<file path="config.mk">
export PLATFORM = ihp-sg13g2
export DESIGN_NAME = imem_loader
export DESIGN_NICKNAME = d
export VERILOG_FILES = /design/src/rtl/imem_loader.sv
export SDC_FILE = /design/constraint.sdc
export NUM_CORES = 1
export LEC_CHECK = 0
export ABC_AREA = 1
export BUFFER_PORTS_ARGS = -buffer_cell sg13g2_buf_2
export CORE_ASPECT_RATIO = 0.75
export CORE_UTILIZATION = 62
export CTS_BUF_LIST = sg13g2_buf_8
export CTS_CLUSTER_SIZE = 4
export DETAILED_ROUTE_END_ITERATION = 7
export GPL_TIMING_DRIVEN = 0
export MAX_ROUTING_LAYER = Metal4
export PLACE_DENSITY = 0.86
export SLEW_MARGIN = 20
export SYNTH_ARGS = -nofsm -noshare
export SYNTH_HDL_FRONTEND = slang
export SYNTH_SLANG_ARGS = --single-unit
</file>
<file path="constraint.sdc">
create_clock -name i_clk -period 3.2 [get_ports i_clk]
set_input_delay 0.48 -clock i_clk [delete_from_list [all_inputs] [get_ports i_clk]]
set_output_delay 0.48 -clock i_clk [all_outputs]
set_load 0.05 [all_outputs]
</file>
<file path="src/rtl/imem_loader.sv">
// -----------------------------------------------------------------------------
// imem_loader
//
// Boot-time program loader for the instruction memory. A length-prefixed,
// little-endian byte stream arrives over a valid/ready handshake. The first
// two bytes give the word count N; the next 4*N bytes are the words, least
// significant byte first. Each completed word is written to the instruction
// memory with a registered one-cycle strobe, at byte address word_index*4.
// The core is held in reset until the whole image has been written.
//
// Parameters:
//   DEPTH      instruction memory depth in 32-bit words (max loadable count)
//   ADDR_W     width of the byte write address
//
// Ports:
//   i_clk        clock, all state changes on the rising edge
//   i_rst_n      asynchronous active-low reset
//   i_start      one-cycle pulse that begins a load (IDLE, DONE, ERR only)
//   i_in_valid   stream byte on i_in_data is valid
//   i_in_data    stream byte
//   o_in_ready   loader accepts a byte this cycle
//   o_we         one-cycle instruction memory write strobe
//   o_waddr      byte write address (always word aligned)
//   o_wdata      assembled 32-bit word
//   o_cpu_hold   high keeps the core in reset
//   o_done       high after a successful load, until the next start
//   o_err        high after a bad header, until the next start
// -----------------------------------------------------------------------------
module imem_loader #(
  parameter int DEPTH  = 256,
  parameter int ADDR_W = 32
) (
  input  logic              i_clk,
  input  logic              i_rst_n,
  input  logic              i_start,
  input  logic              i_in_valid,
  input  logic [7:0]        i_in_data,
  output logic              o_in_ready,
  output logic              o_we,
  output logic [ADDR_W-1:0] o_waddr,
  output logic [31:0]       o_wdata,
  output logic              o_cpu_hold,
  output logic              o_done,
  output logic              o_err
);

  localparam logic [31:0] DEPTH_U = 32'(DEPTH);

  typedef enum logic [2:0] {
    S_IDLE,
    S_HDR0,
    S_HDR1,
    S_DATA,
    S_LAST,
    S_DONE,
    S_ERR
  } state_t;

  state_t             r_state;
  state_t             w_nextState;

  logic [15:0]        r_cnt;
  logic [15:0]        r_wordIdx;
  logic [1:0]         r_byteIdx;
  logic [23:0]        r_shift;
  logic               r_we;
  logic [ADDR_W-1:0]  r_waddr;
  logic [31:0]        r_wdata;

  logic               w_accept;
  logic [15:0]        w_hdrCount;
  logic               w_hdrBad;
  logic               w_wordDone;
  logic               w_lastWord;

  // The loader only listens to the stream while parsing header or payload,
  // so the ready flag is a pure decode of the state register.
  assign o_in_ready = (r_state == S_HDR0) || (r_state == S_HDR1) ||
                      (r_state == S_DATA);
  assign w_accept   = i_in_valid && o_in_ready;

  // The count is complete on the second header byte, so the range check
  // uses the incoming high byte together with the stored low byte.
  assign w_hdrCount = {i_in_data, r_cnt[7:0]};
  assign w_hdrBad   = (w_hdrCount == 16'd0) || ({16'd0, w_hdrCount} > DEPTH_U);

  // A payload byte accepted in slot 3 completes a word; if that word is the
  // N-th one the image is finished.
  assign w_wordDone = (r_state == S_DATA) && w_accept && (r_byteIdx == 2'd3);
  assign w_lastWord = (r_wordIdx == (r_cnt - 16'd1));

  assign o_we    = r_we;
  assign o_waddr = r_waddr;
  assign o_wdata = r_wdata;

  // State register.
  always_ff @(posedge i_clk or negedge i_rst_n) begin
    if (!i_rst_n) begin
      r_state <= S_IDLE;
    end else begin
      r_state <= w_nextState;
    end
  end

  // Next-state logic and the status outputs. The status flags are decoded
  // from the state register so that an asynchronous reset returns them to
  // their idle values immediately.
  always_comb begin
    w_nextState = r_state;
    o_cpu_hold  = 1'b1;
    o_done      = 1'b0;
    o_err       = 1'b0;
    case (r_state)
      S_IDLE: begin
        if (i_start) w_nextState = S_HDR0;
      end
      S_HDR0: begin
        if (w_accept) w_nextState = S_HDR1;
      end
      S_HDR1: begin
        if (w_accept) w_nextState = w_hdrBad ? S_ERR : S_DATA;
      end
      S_DATA: begin
        if (w_wordDone && w_lastWord) w_nextState = S_LAST;
      end
      S_LAST: begin
        // This cycle carries the final write strobe; the core is released
        // only on the following cycle.
        w_nextState = S_DONE;
      end
      S_DONE: begin
        o_cpu_hold = 1'b0;
        o_done     = 1'b1;
        if (i_start) w_nextState = S_HDR0;
      end
      S_ERR: begin
        o_err = 1'b1;
        if (i_start) w_nextState = S_HDR0;
      end
      default: begin
        w_nextState = S_IDLE;
      end
    endcase
  end

  // Header capture, byte assembly and the registered write port. The write
  // strobe defaults low every cycle, so it can never stay high for two
  // cycles; address and data simply hold between writes. The shift register
  // is never cleared because every byte slot is rewritten before each write.
  always_ff @(posedge i_clk or negedge i_rst_n) begin
    if (!i_rst_n) begin
      r_cnt     <= 16'd0;
      r_wordIdx <= 16'd0;
      r_byteIdx <= 2'd0;
      r_shift   <= 24'd0;
      r_we      <= 1'b0;
      r_waddr   <= '0;
      r_wdata   <= 32'd0;
    end else begin
      r_we <= 1'b0;
      case (r_state)
        S_HDR0: begin
          if (w_accept) r_cnt[7:0] <= i_in_data;
        end
        S_HDR1: begin
          if (w_accept) begin
            r_cnt[15:8] <= i_in_data;
            r_wordIdx   <= 16'd0;
            r_byteIdx   <= 2'd0;
          end
        end
        S_DATA: begin
          if (w_accept) begin
            r_byteIdx <= r_byteIdx + 2'd1;
            case (r_byteIdx)
              2'd0: r_shift[7:0]   <= i_in_data;
              2'd1: r_shift[15:8]  <= i_in_data;
              2'd2: r_shift[23:16] <= i_in_data;
              default: begin
                // The top byte goes straight into the write data, so the
                // word is presented on the very next cycle.
                r_we      <= 1'b1;
                r_wdata   <= {i_in_data, r_shift};
                r_waddr   <= ADDR_W'({r_wordIdx, 2'b00});
                r_wordIdx <= r_wordIdx + 16'd1;
              end
            endcase
          end
        end
        default: begin
        end
      endcase
    end
  end

endmodule

</file>
==> results of run 1 <==
per-layer routing:
| metal | up-vias | global-route usage (%) |
|---|---|---|
| Metal5 | - | - |
| Metal4 | 0 | 0.113 |
| Metal3 | 125 | 15.2 |
| Metal2 | 1813 | 24.6 |
| Metal1 | 2026 | - |
synth_stat cells:
cell type / n / area share, %
mux2_1: 27 / 5.4
a21o_1: 1 / 0.14
buf_1: 31 / 2.5
o21ai_1: 49 / 4.9
inv_1: 53 / 3.2
dfrbpq_1: 110 / 59
a22oi_1: 1 / 0.12
xnor2_1: 17 / 2.7
nor3_1: 13 / 1.3
nand2b_1: 3 / 0.30
nor4_1: 1 / 0.12
nand4_1: 5 / 0.60
and2_1: 1 / 0.10
tielo: 1 / 0.080
nor2_1: 45 / 3.6
nor3_2: 3 / 0.54
nor2_2: 5 / 0.60
nand3_1: 16 / 1.6
nor2b_1: 2 / 0.20
buf_8: 1 / 0.26
inv_2: 2 / 0.16
a21oi_1: 35 / 3.5
nand2_1: 99 / 7.9
nand2_2: 3 / 0.36
xor2_1: 1 / 0.16
nor2b_2: 1 / 0.14
cell type report:
type                            count  area (sq um)
Sequential cell                   110          5390
Fill cell                         590          3810
Multi-Input combinational cell    328          3110
Timing Repair Buffer               96           813
Clock buffer                       17           401
Inverter                           55           303
Buffer                             32           249
Tie cell                           16           116
Clock inverter                      2          10.9
stage by stage:
stage / power, uW / cells / setup WS, ps / instance area [sq um] / utilization, %
floorplan: 3800 / 541 / 1450 / 9170 / -
global placement: 4160 / 605 / 1050 / 9750 / 68.6
detailed placement: 4250 / 637 / 1010 / 9980 / 70.3
CTS: 4950 / 656 / 1130 / 10400 / 73.2
global route: 5150 / 656 / 839 / 10400 / 73.2
finish: 4940 / 656 / 1100 / 10400 / 73.2
registers in the layout (all words and copies together) (netlist names):
signal	flops
o_waddr	16
o_wdata	32
o_we	1
r_byteIdx	2
r_cnt	16
r_shift	24
r_state	3
r_wordIdx	16
power groups by stage:
stage               sequential (uW)  clock, uW  combinational (uW)
floorplan                      3160          0                 645
global placement               2820          0                1340
detailed placement             2830          0                1410
CTS                            2820        715                1420
global route                   2860        759                1530
finish                         2820        706                1420
worst reg2reg max path: stages (launching register included):
cell and delay, ps:
dfrbpq_1 210, inv_1 90, nand2_1 130, nor2_2 130
nand2_1 110, nor2_1 70, buf_1 170, nand2_1 80
nor2_1 80, nand2_1 50, nor2_1 70, nand2_1 60
nor2_1 60, nand3_1 90, nor2_1 100, nand3_1 110
nor2b_2 60, nand3_1 100, nand2_2 70, nand2_2 60
nand2_1 40, nand2_1 50
cells by family (layout without fill, tap and decap cells):
group | after synthesis | in the layout | synth area share [%]
other cells | 1 | 16 | 0.0801
xor+xnor | 18 | 18 | 2.88
flops | 110 | 110 | 59.5
mux | 27 | 27 | 5.41
buf+inv | 87 | 202 | 6.09
simple gates | 197 | 197 | 17.4
compound gates | 86 | 86 | 8.67
final timing paths:
check	start	to	slack (ps)	depth (start not counted)
setup / recovery	r_state[2]$_DFFE_PN0P_	r_state[0]$_DFFE_PN0P_	1100	21
min in group asynchronous	i_rst_n	r_shift[14]$_DFFE_PN0P_	720	3
setup reg to reg	r_state[2]$_DFFE_PN0P_	r_state[0]$_DFFE_PN0P_	1100	21
max in group asynchronous	i_rst_n	r_cnt[2]$_DFFE_PN0P_	1920	5
hold reg to reg	o_waddr[4]$_DFFE_PN0P_	o_waddr[4]$_DFFE_PN0P_	290	2
hold / removal	o_waddr[4]$_DFFE_PN0P_	o_waddr[4]$_DFFE_PN0P_	290	2
==> results by group, run 1 <==
Power and ir drop
  • Logic pwr share: 28.7%
  • Sw frac: 29.9%
  • PD cells: 475 nW/um^2
  • Sw power: 1480 uW
  • Clock Power Share: 14.3%
  • Cell Int Power: 3460 uW
  • Maximum vdd drop: 0.00405 V
  • LEAKAGE: 0.307 uW
  • Seq pwr share: a little under three fifths

Place
  • Final RePlAce weighted congestion: 0.679
  • DP Wirelength: 13.5 mm
  • Port bufs: 64

Setup path
  • CP Buf/Inv Count: 2
  • CP Launch Type: flip-flop
  • Worst path max stage delay: 210 ps
  • CP dominant cell by count: nand2_1
  • Cell Chain, Critical Path: inv_1 > nand2_1 > nor2_2 > nand2_1 > nor2_1 > buf_1 > nand2_1 > nor2_1 > nand2_1 > nor2_1 > nand2_1 > nor2_1 > nand3_1 > nor2_1 > nand3_1 > nor2b_2 > nand3_1 > nand2_2 > nand2_2 > nand2_1 > nand2_1
  • CP max stage cell: dfrbpq_1
  • Worst Path Required: ~3300 ps
  • Crit-path leading delay family: simple AND/OR/NAND/NOR gates
  • Crit end category: flip-flop
  • CP arrival: ~2200 ps
  • Kind of critical path: reg -> reg
  • Crit path max fanout: 6

Route
  • Metal3 wire len: 7.64 mm
  • Via/cell ratio: 6.04
  • DR pass1 iterations: 4
  • Routed len/inst: 26.1 um
  • Drc violations: 0
  • Metal4 wire length: around 750 um
  • DRT iter0 DRCs: between 200 and 300
  • Final antenna-violating net count: 0
  • Drt total wl: 17.1 mm
  • DR vias: 3964
  • DR top layer: Metal4
  • Wl on Metal2: approximately 8.7 mm

CTS
  • CTS Buf Count: 17
  • Post-CTS setup buffer count: 0
  • Worst-Skew Late Latency: 230 ps
  • CTS tree: built
  • Root buffer cell: buf_8
  • CTS H-tree lvls: 4
  • CTS sink cnt: 110
  • Longest Clk Path Bufs: 2
  • # resized after CTS: 0
  • Post-CTS Hold Fix Bufs: 0
  • Worst-path clk slew: 30 ps

Timing
  • Tightest Pin Transition: between 200 and 300 ps
  • Tmin final: 2100 ps
  • Fin. Hold Viols: 0
  • Clock Skew: ~4.4 ps
  • Setup_tns: 0 ps
  • Final-report max-slew violation count: 0
  • Worst Hold Slack: 289 ps
  • Unrepaired setup endpoints after global routing: no
  • Max_slew headroom: 88.6%
  • Final period util: 65.7%
  • Max-fanout violation count: 1
  • Final setup viols: 0
  • FMAX: ~480 MHz

Global routing
  • First-pass GRT wire length: 27.0 mm
  • Global Route Usage Sum: a little over an eighth
  • Vias in the first global route: 4062
  • Largest net degree at the start of global routing: 17
  • Initial antenna violation count: 0
  • Total gr overflow: 0

Final layout
  • Nets: 668
  • Commonest non-fill, non-tap cell in the layout: dfrbpq_1
  • Layout cell share with drive strength beyond 1: around 15%
  • Area growth, synth to finish: 14.7%
  • Most frequent cells in the layout: 110 x dfrbpq_1, 99 x nand2_1, 64 x buf_2, 63 x buf_1, 55 x inv_1
  • Antenna Cells: 0

Floorplanning
  • Core Rows: 27
  • # IOs: between 80 and 90
  • Tap cells: 0
  • Die Width: approximately 170 um
  • Overall die height: 140 um
  • Core area: ~14000 sq um
  • Die ar.: 24400 sq um
  • Starting Density: 63.8%

Worst hold path
  • Hold Crit Class: reg -> reg

Yosys
  • Synth Area per Inst: 17.2 sq um
  • Flops & latches, synth: 110
  • Synth cell types: 26
  • Sequential share of the synthesized area: 59.5%
  • Gate Count Post-Synth: 526
  • Post-Syn Area: 9060 sq um
  • Ys Warns: 1

Run status
  • Failing checks: max-fanout violations
  • Status: finished with violations

Flow run
  • Max_cap viols: 0
(Power assumes the default switching activity.)
==> run 2, diff against run 1 <==
Settings changed: CORE_UTILIZATION 62 to 52, PLACE_DENSITY 0.86 to 0.76.
Clock period 3.2 ns to 1.8 ns, I/O delays scaled along.
==> run 2 against run 1 <==
  * The flow finishes with violations (max-fanout violations, negative setup slack)
  * Sequential power grew 78%
  * Setup slack lost 1100 ps
  * Sequential cell count is the same
  * Critical path depth shrank 6
==> results by group, run 2 (same netlist as run 1, synthesis figures left out) <==
Timing
  • Setup_tns: -124 ps (was 0 ps)
  • Tightest Pin Transition: 252 ps (was 287 ps)
  • Final period util: 102% (was 65.7%)
  • Fin. Hold Viols: 0 (unchanged)
  • PnR worst setup slack: -44.8 ps (was 1100 ps)
  • Max_slew headroom: 90.0% (was 88.6%)
  • FMAX: 542 MHz (was 476 MHz)
  • Tmin final: 1840 ps (was 2100 ps)
  • Final setup viols: 3 (was 0)
  • Unrepaired setup endpoints after global routing: yes (was no)
  • Final-report max-slew violation count: 0 (unchanged)
  • Max-fanout violation count: 1 (unchanged)
  • Clock Skew: 7.17 ps (was 4.36 ps)

Place
  • Port bufs: 64 (unchanged)
  • Setup WS pre-CTS: -327 ps (was 1010 ps)
  • DP Wirelength: 13.5 mm (about the same)
  • Final RePlAce weighted congestion: 0.707 (was 0.679)

Setup path
  • Kind of critical path: reg -> reg (unchanged)
  • CP arrival: 1970 ps (was 2210 ps)
  • Worst reg2reg setup slack: -40 ps (was 1100 ps)
  • CP Launch Type: flip-flop (unchanged)
  • Crit path max fanout: 4 (was 6)
  • Crit end category: flip-flop (unchanged)
  • Worst Path Required: 1920 ps (was 3310 ps)

CTS
  • CTS H-tree lvls: 4 (unchanged)
  • Post-CTS Hold Fix Bufs: 0 (unchanged)
  • Longest Clk Path Bufs: 2 (unchanged)
  • CTS sink cnt: 110 (unchanged)
  • Worst-Skew Late Latency: 230 ps (about the same)
  • CTS Buf Count: 17 (unchanged)
  • Worst-path clk slew: 30 ps (about the same)
  • Root buffer cell: buf_8 (unchanged)
  • CTS tree: built (unchanged)

Final layout
  • # fillers: 828 (was 590)
  • Register Area: 5400 sq um (was 5390 sq um)
  • Most frequent cells in the layout: 103 x dfrbpq_1, 89 x nand2_1, 81 x buf_1, 71 x buf_2, 53 x inv_1 (was 110 x dfrbpq_1, 99 x nand2_1, 64 x buf_2, 63 x buf_1, 55 x inv_1)
  • Largest register FFs: 32 (unchanged)
  • Antenna Cells: 0 (unchanged)
  • Area growth, synth to finish: 18.0% (was 14.7%)
  • Nets: 693 (was 668)
  • Layout cell share with drive strength beyond 1: 19.5% (was 14.6%)
  • Area occupied by multi-input gates: 3200 sq um (was 3110 sq um)
  • Commonest non-fill, non-tap cell in the layout: dfrbpq_1 (unchanged)

Floorplanning
  • Core area: 16700 sq um (was 14200 sq um)
  • Overall die height: 149 um (was 140 um)
  • # IOs: 81 (unchanged)
  • Die Width: 187 um (was 175 um)
  • Tap cells: 0 (unchanged)
  • Starting Density: 54.3% (was 63.8%)
  • Die ar.: 28000 sq um (was 24400 sq um)
  • Core Rows: 29 (was 27)

Global routing
  • First-pass GRT wire length: 28.2 mm (was 27.0 mm)
  • Total gr overflow: 0 (unchanged)
  • Initial antenna violation count: 0 (unchanged)
  • Largest net degree at the start of global routing: 17 (unchanged)
  • Global Route Usage Sum: 12.4% (was 13.5%)
  • Vias in the first global route: 4189 (was 4062)

Route
  • DR pass1 iterations: 4 (unchanged)
  • Via/cell ratio: 5.87 (was 6.04)
  • DRT iter0 DRCs: 254 (was 281)
  • Routed len/inst: 26.3 um (was 26.1 um)
  • Drc violations: 0 (unchanged)
  • Drt total wl: 17.9 mm (was 17.1 mm)
  • DR vias: 3999 (was 3964)
  • Final antenna-violating net count: 0 (unchanged)

Run status
  • Failing checks: max-fanout violations, negative setup slack (was max-fanout violations)
  • Status: finished with violations (unchanged)

Power and ir drop
  • LEAKAGE: 0.434 uW (was 0.307 uW)
  • Maximum vdd drop: 0.0103 V (was 0.00405 V)
  • PD cells: 832 nW/um^2 (was 475 nW/um^2)

Worst hold path
  • Hold Crit Class: in -> reg (was reg -> reg)

Flow run
  • Max_cap viols: 0 (unchanged)
-- run 2: repair_timing --
item / 4_1_cts / 5_1_grt
endpoints found under the setup margin: 19 / 18
resized for setup: 17 / 16
pin swaps: 18 / 18
cloned: 0 / 0
setup buffers: 23 / 5
-- run 2: worst max-delay path: stages, from the launching register on --
cell and delay (ps):
dfrbpq_2 200, inv_2 50, nand4_1 170, nor3_2 150
nand4_1 140, buf_2 120, nor3_2 140, nand3_1 160
nand2_1 100, nand3_1 100, nand2_1 60, nand3_1 110
nand2_2 70, nand2_2 90, nand2_2 50, nand2_2 40
-- run 2: area by class of cell --
class                   instances  share of cell area (%)
tie cells                      16                    1.09
clock buffers                  17                    3.75
flip-flops and latches        110                    50.5
repair buffers                122                    9.48
plain buffers                  31                    2.26
clock inverters                 2                   0.102
multi-input cells             328                    29.9
inverters                      55                    2.87
-- run 2: final timing paths --
| path | start | endpoint | depth (start not counted) |
|---|---|---|---|
| worst min-delay path | i_in_data[3] | r_cnt[11]$_DFFE_PN0P_ | 3 |
| worst max-delay path | r_cnt[3]$_DFFE_PN0P_ | r_state[1]$_DFFE_PN0P_ | 15 |
| max in group asynchronous | i_rst_n | o_wdata[18]$_DFFE_PN0P_ | 4 |
| worst max register to register | r_cnt[3]$_DFFE_PN0P_ | r_state[1]$_DFFE_PN0P_ | 15 |
| worst min register to register | o_waddr[2]$_DFFE_PN0P_ | o_waddr[2]$_DFFE_PN0P_ | 2 |
| min in group asynchronous | i_rst_n | r_shift[17]$_DFFE_PN0P_ | 2 |
-- run 2: metrics by stage --
stage / cells / util [%] / power (uW) / hold WS, ps / instance area (sq um)
3_3_place_gp: 605 / 58.5 / 7400 / 279 / 9750
5_1_grt: 681 / 64.1 / 9300 / 205 / 10700
6_report: 681 / 64.1 / 8890 / 219 / 10700
4_1_cts: 679 / 63.7 / 8880 / 202 / 10600
2_1_floorplan: 541 / - / 6760 / 268 / 9170
3_5_place_dp: 637 / 59.8 / 7530 / 282 / 9980
-- run 2: power breakdown --
part           internal (uW)  switching, uW
Clock                    692            563
Combinational            913           1720
Sequential              4620            385
Total                   6230           2670
-- run 2: metal layers --
metal	wire [um]	vias to the layer above	GRT usage, %
Metal2	8670	1825	21.4
Metal3	8540	102	14.8
Metal4	710	0	0
Metal1	-	2072	-
Metal5	0	-	-
==> run 3, diff against run 2 <==
Settings changed: CORE_MARGIN set to 25, CORE_UTILIZATION 52 to 51, CTS_BUF_LIST sg13g2_buf_8 to not set, PLACE_DENSITY 0.76 to 0.75.
==> run 3 against run 2 <==
  * The run still ends with max-fanout violations, negative setup slack unresolved
  * Non-clock buffer count rose by 35
  * Clock power rose by 61%
  * Largest power group unchanged
  * Wire length is 13% higher
  * Power up 11%
  * Largest cell class unchanged
  * First-iteration DRC count increased by 22%
==> results by group, run 3 (same netlist as run 1, synthesis figures left out) <==
Final layout
  • Final core utilization: 65.8% (was 64.1%)
  • Most frequent cells in the layout: 111 x buf_1, 101 x dfrbpq_1, 73 x nand2_1, 71 x buf_2, 53 x inv_1 (was 103 x dfrbpq_1, 89 x nand2_1, 81 x buf_1, 71 x buf_2, 53 x inv_1)
  • Area growth, synth to finish: 26.1% (was 18.0%)
  • Largest register FFs: 32 (unchanged)
  • Layout cell share with drive strength beyond 1: 22.2% (was 19.5%)
  • Final instance area: 11400 sq um (was 10700 sq um)
  • Nets: 728 (was 693)
  • Commonest non-fill, non-tap cell in the layout: buf_1 (was dfrbpq_1)
  • Antenna Cells: 0 (unchanged)

Worst hold path
  • Hold Crit Class: in -> reg (unchanged)
  • Hold Path Depth: 3 (unchanged)

Setup path
  • Crit path max fanout: 4 (unchanged)
  • Worst R2R Path Depth: 21 (was 15)
  • CP Depth: 21 (was 15)
  • CP arrival: 1990 ps (was 1970 ps)
  • CP dominant cell by count: nand2_2 (unchanged)
  • Worst reg2reg setup slack: -10 ps (was -40 ps)
  • CP Buf/Inv Count: 2 (unchanged)
  • Worst path max stage delay: 190 ps (was 200 ps)
  • Crit-path leading delay family: simple AND/OR/NAND/NOR gates (unchanged)
  • Crit path capture: r_state[2]$_DFFE_PN0P_ (was r_state[1]$_DFFE_PN0P_)
  • Crit end category: flip-flop (unchanged)
  • Worst r2r src: r_state[0]$_DFFE_PN0P_ (was r_cnt[3]$_DFFE_PN0P_)
  • Worst setup path start: r_state[0]$_DFFE_PN0P_ (was r_cnt[3]$_DFFE_PN0P_)
  • CP max stage cell: dfrbpq_1 (was dfrbpq_2)
  • Reg2reg end: r_state[2]$_DFFE_PN0P_ (was r_state[1]$_DFFE_PN0P_)
  • Worst Path Required: 1970 ps (was 1920 ps)
  • Cell Chain, Critical Path: buf_8 > nand2_2 > nor2_2 > nand2_2 > nor2_2 > buf_8 > nand2_2 > nor2_2 > nand2_2 > nor2_2 > nand2_2 > nor2_2 > nand3_1 > nor2_1 > nand3_1 > nor2b_2 > nand3_1 > nand2_2 > nand2_2 > nand2_2 > nand2_2 (was inv_2 > nand4_1 > nor3_2 > nand4_1 > buf_2 > nor3_2 > nand3_1 > nand2_1 > nand3_1 > nand2_1 > nand3_1 > nand2_2 > nand2_2 > nand2_2 > nand2_2)
  • Kind of critical path: reg -> reg (unchanged)
  • CP Launch Type: flip-flop (unchanged)

Timing
  • Clock Skew: 13.7 ps (was 7.17 ps)
  • Setup_tns: -14.4 ps (was -124 ps)
  • FMAX: 551 MHz (was 542 MHz)
  • Fin. Hold Viols: 0 (unchanged)
  • Tmin final: 1810 ps (was 1840 ps)
  • Final-report max-slew violation count: 0 (unchanged)
  • Final period util: 101% (was 102%)
  • Max-fanout violation count: 1 (unchanged)
  • PnR worst setup slack: -14.4 ps (was -44.8 ps)
  • Tightest Pin Transition: 247 ps (was 252 ps)
  • Final setup viols: 1 (was 3)
  • Unrepaired setup endpoints after global routing: yes (unchanged)
  • Max_slew headroom: 90.1% (was 90.0%)
  • Worst Hold Slack: 153 ps (was 219 ps)

Route
  • Metal4 wire length: 851 um (was 710 um)
  • Routed len/inst: 28.3 um (was 26.3 um)
  • DR pass1 iterations: 4 (unchanged)
  • Final antenna-violating net count: 0 (unchanged)
  • DR vias: 4233 (was 3999)
  • Wl on Metal2: 10.3 mm (was 8.67 mm)
  • Drt total wl: 20.3 mm (was 17.9 mm)
  • DRT iter0 DRCs: 310 (was 254)
  • Via/cell ratio: 5.91 (was 5.87)
  • Metal3 wire len: 9.08 mm (was 8.54 mm)
  • Drc violations: 0 (unchanged)

CTS
  • CTS sink cnt: 110 (unchanged)
  • Worst-Skew Late Latency: 300 ps (was 230 ps)
  • CTS tree: built (unchanged)
  • Root buffer cell: buf_8 (unchanged)
  • CTS H-tree lvls: 4 (unchanged)
  • Longest Clk Path Bufs: 2 (unchanged)
  • CTS Buf Count: 17 (unchanged)
  • Worst-path clk slew: 30 ps (about the same)
  • Post-CTS Hold Fix Bufs: 0 (unchanged)

Floorplanning
  • Core Rows: 30 (was 29)
  • Overall die height: 165 um (was 149 um)
  • # IOs: 81 (unchanged)
  • Die ar.: 33700 sq um (was 28000 sq um)
  • Core area: 17400 sq um (was 16700 sq um)
  • Tap cells: 0 (unchanged)
  • Die Width: 204 um (was 187 um)
  • Starting Density: 52.2% (was 54.3%)

Power and ir drop
  • Seq pwr share: 50.9% (was 56.3%)
  • LEAKAGE: 0.449 uW (was 0.434 uW)
  • Clock Power Share: 20.5% (was 14.1%)
  • Sw power: 2930 uW (was 2670 uW)
  • Cell Int Power: 6960 uW (was 6230 uW)
  • Logic pwr share: 28.6% (was 29.6%)
  • PD cells: 865 nW/um^2 (was 832 nW/um^2)
  • Maximum vdd drop: 0.00827 V (was 0.0103 V)
  • Sw frac: 29.6% (was 30.0%)

Run status
  • Status: finished with violations (unchanged)
  • Failing checks: max-fanout violations, negative setup slack (unchanged)

Flow run
  • Max_cap viols: 0 (unchanged)

Global routing
  • Largest net degree at the start of global routing: 17 (unchanged)
  • Vias in the first global route: 4354 (was 4189)
  • Initial antenna violation count: 0 (unchanged)
  • Global Route Usage Sum: 11.1% (was 12.4%)
  • Total gr overflow: 0 (unchanged)
  • First-pass GRT wire length: 30.1 mm (was 28.2 mm)

Place
  • Placement Cell Area: 9990 sq um (was 9980 sq um)
  • Port bufs: 64 (unchanged)
  • Final RePlAce weighted congestion: 0.644 (was 0.707)
  • DP Wirelength: 14.2 mm (was 13.5 mm)
==> run 3: metrics by stage <==
step           power (uW)  worst slack, ps  cells
5_1_grt             10300             -142    716
6_report             9880            -14.4    716
2_1_floorplan        6760              127    541
4_1_cts              9730            -14.7    707
3_5_place_dp         7540             -338    638
3_3_place_gp         7420             -298    605
==> run 3: area by class of cell <==
class	instances	area, sq um
flip-flops and latches	110	5410
clock buffers	17	749
repair buffers	157	1300
clock inverters	2	10.9
plain buffers	31	258
multi-input cells	328	3270
fillers	842	5940
tie cells	16	116
inverters	55	318
==> run 3: power by group through the flow <==
| stage | registers [uW] | clock network (uW) | logic, uW |
|---|---|---|---|
| 2_1_floorplan | 5610 | 0 | 1150 |
| 3_3_place_gp | 5010 | 0 | 2410 |
| 3_5_place_dp | 5030 | 0 | 2510 |
| 4_1_cts | 5010 | 2030 | 2680 |
| 5_1_grt | 5110 | 2130 | 3060 |
| 6_report | 5030 | 2030 | 2830 |
==> run 3: repair_timing <==
action	CTS	global route
setup endpoints to repair	19	59
resized for setup	21	47
setup buffers	50	19
gates cloned	0	0
pin swaps	22	30
==> run 3: layer usage <==
layer   share of wire [%]  vias up  global-route usage [%]
Metal5                  0        -                       -
Metal2                 51     1969                    19.2
Metal3                 45      118                    13.1
Metal1                  -     2146                       -
Metal4                4.2        0                   0.311
==> run 3: how the worst min path moves through the flow <==
stage | slack [ps] | start | endpoint
finish | 150 | i_in_data[5] | r_cnt[13]$_DFFE_PN0P_
floorplan | 270 | r_cnt[7]$_DFFE_PN0P_ | r_cnt[7]$_DFFE_PN0P_
detailed placement | 280 | o_waddr[2]$_DFFE_PN0P_ | o_waddr[2]$_DFFE_PN0P_
CTS | 140 | i_in_data[5] | r_cnt[13]$_DFFE_PN0P_
global route | 140 | i_in_data[5] | r_cnt[13]$_DFFE_PN0P_
global placement | 280 | r_shift[8]$_DFFE_PN0P_ | r_shift[8]$_DFFE_PN0P_
==> run 3: tightest hold or removal path, delay by kind of cell <==
family	cells	cell delay (ps)
compound gates	1	40
buf+inv	1	70
simple gates	1	40
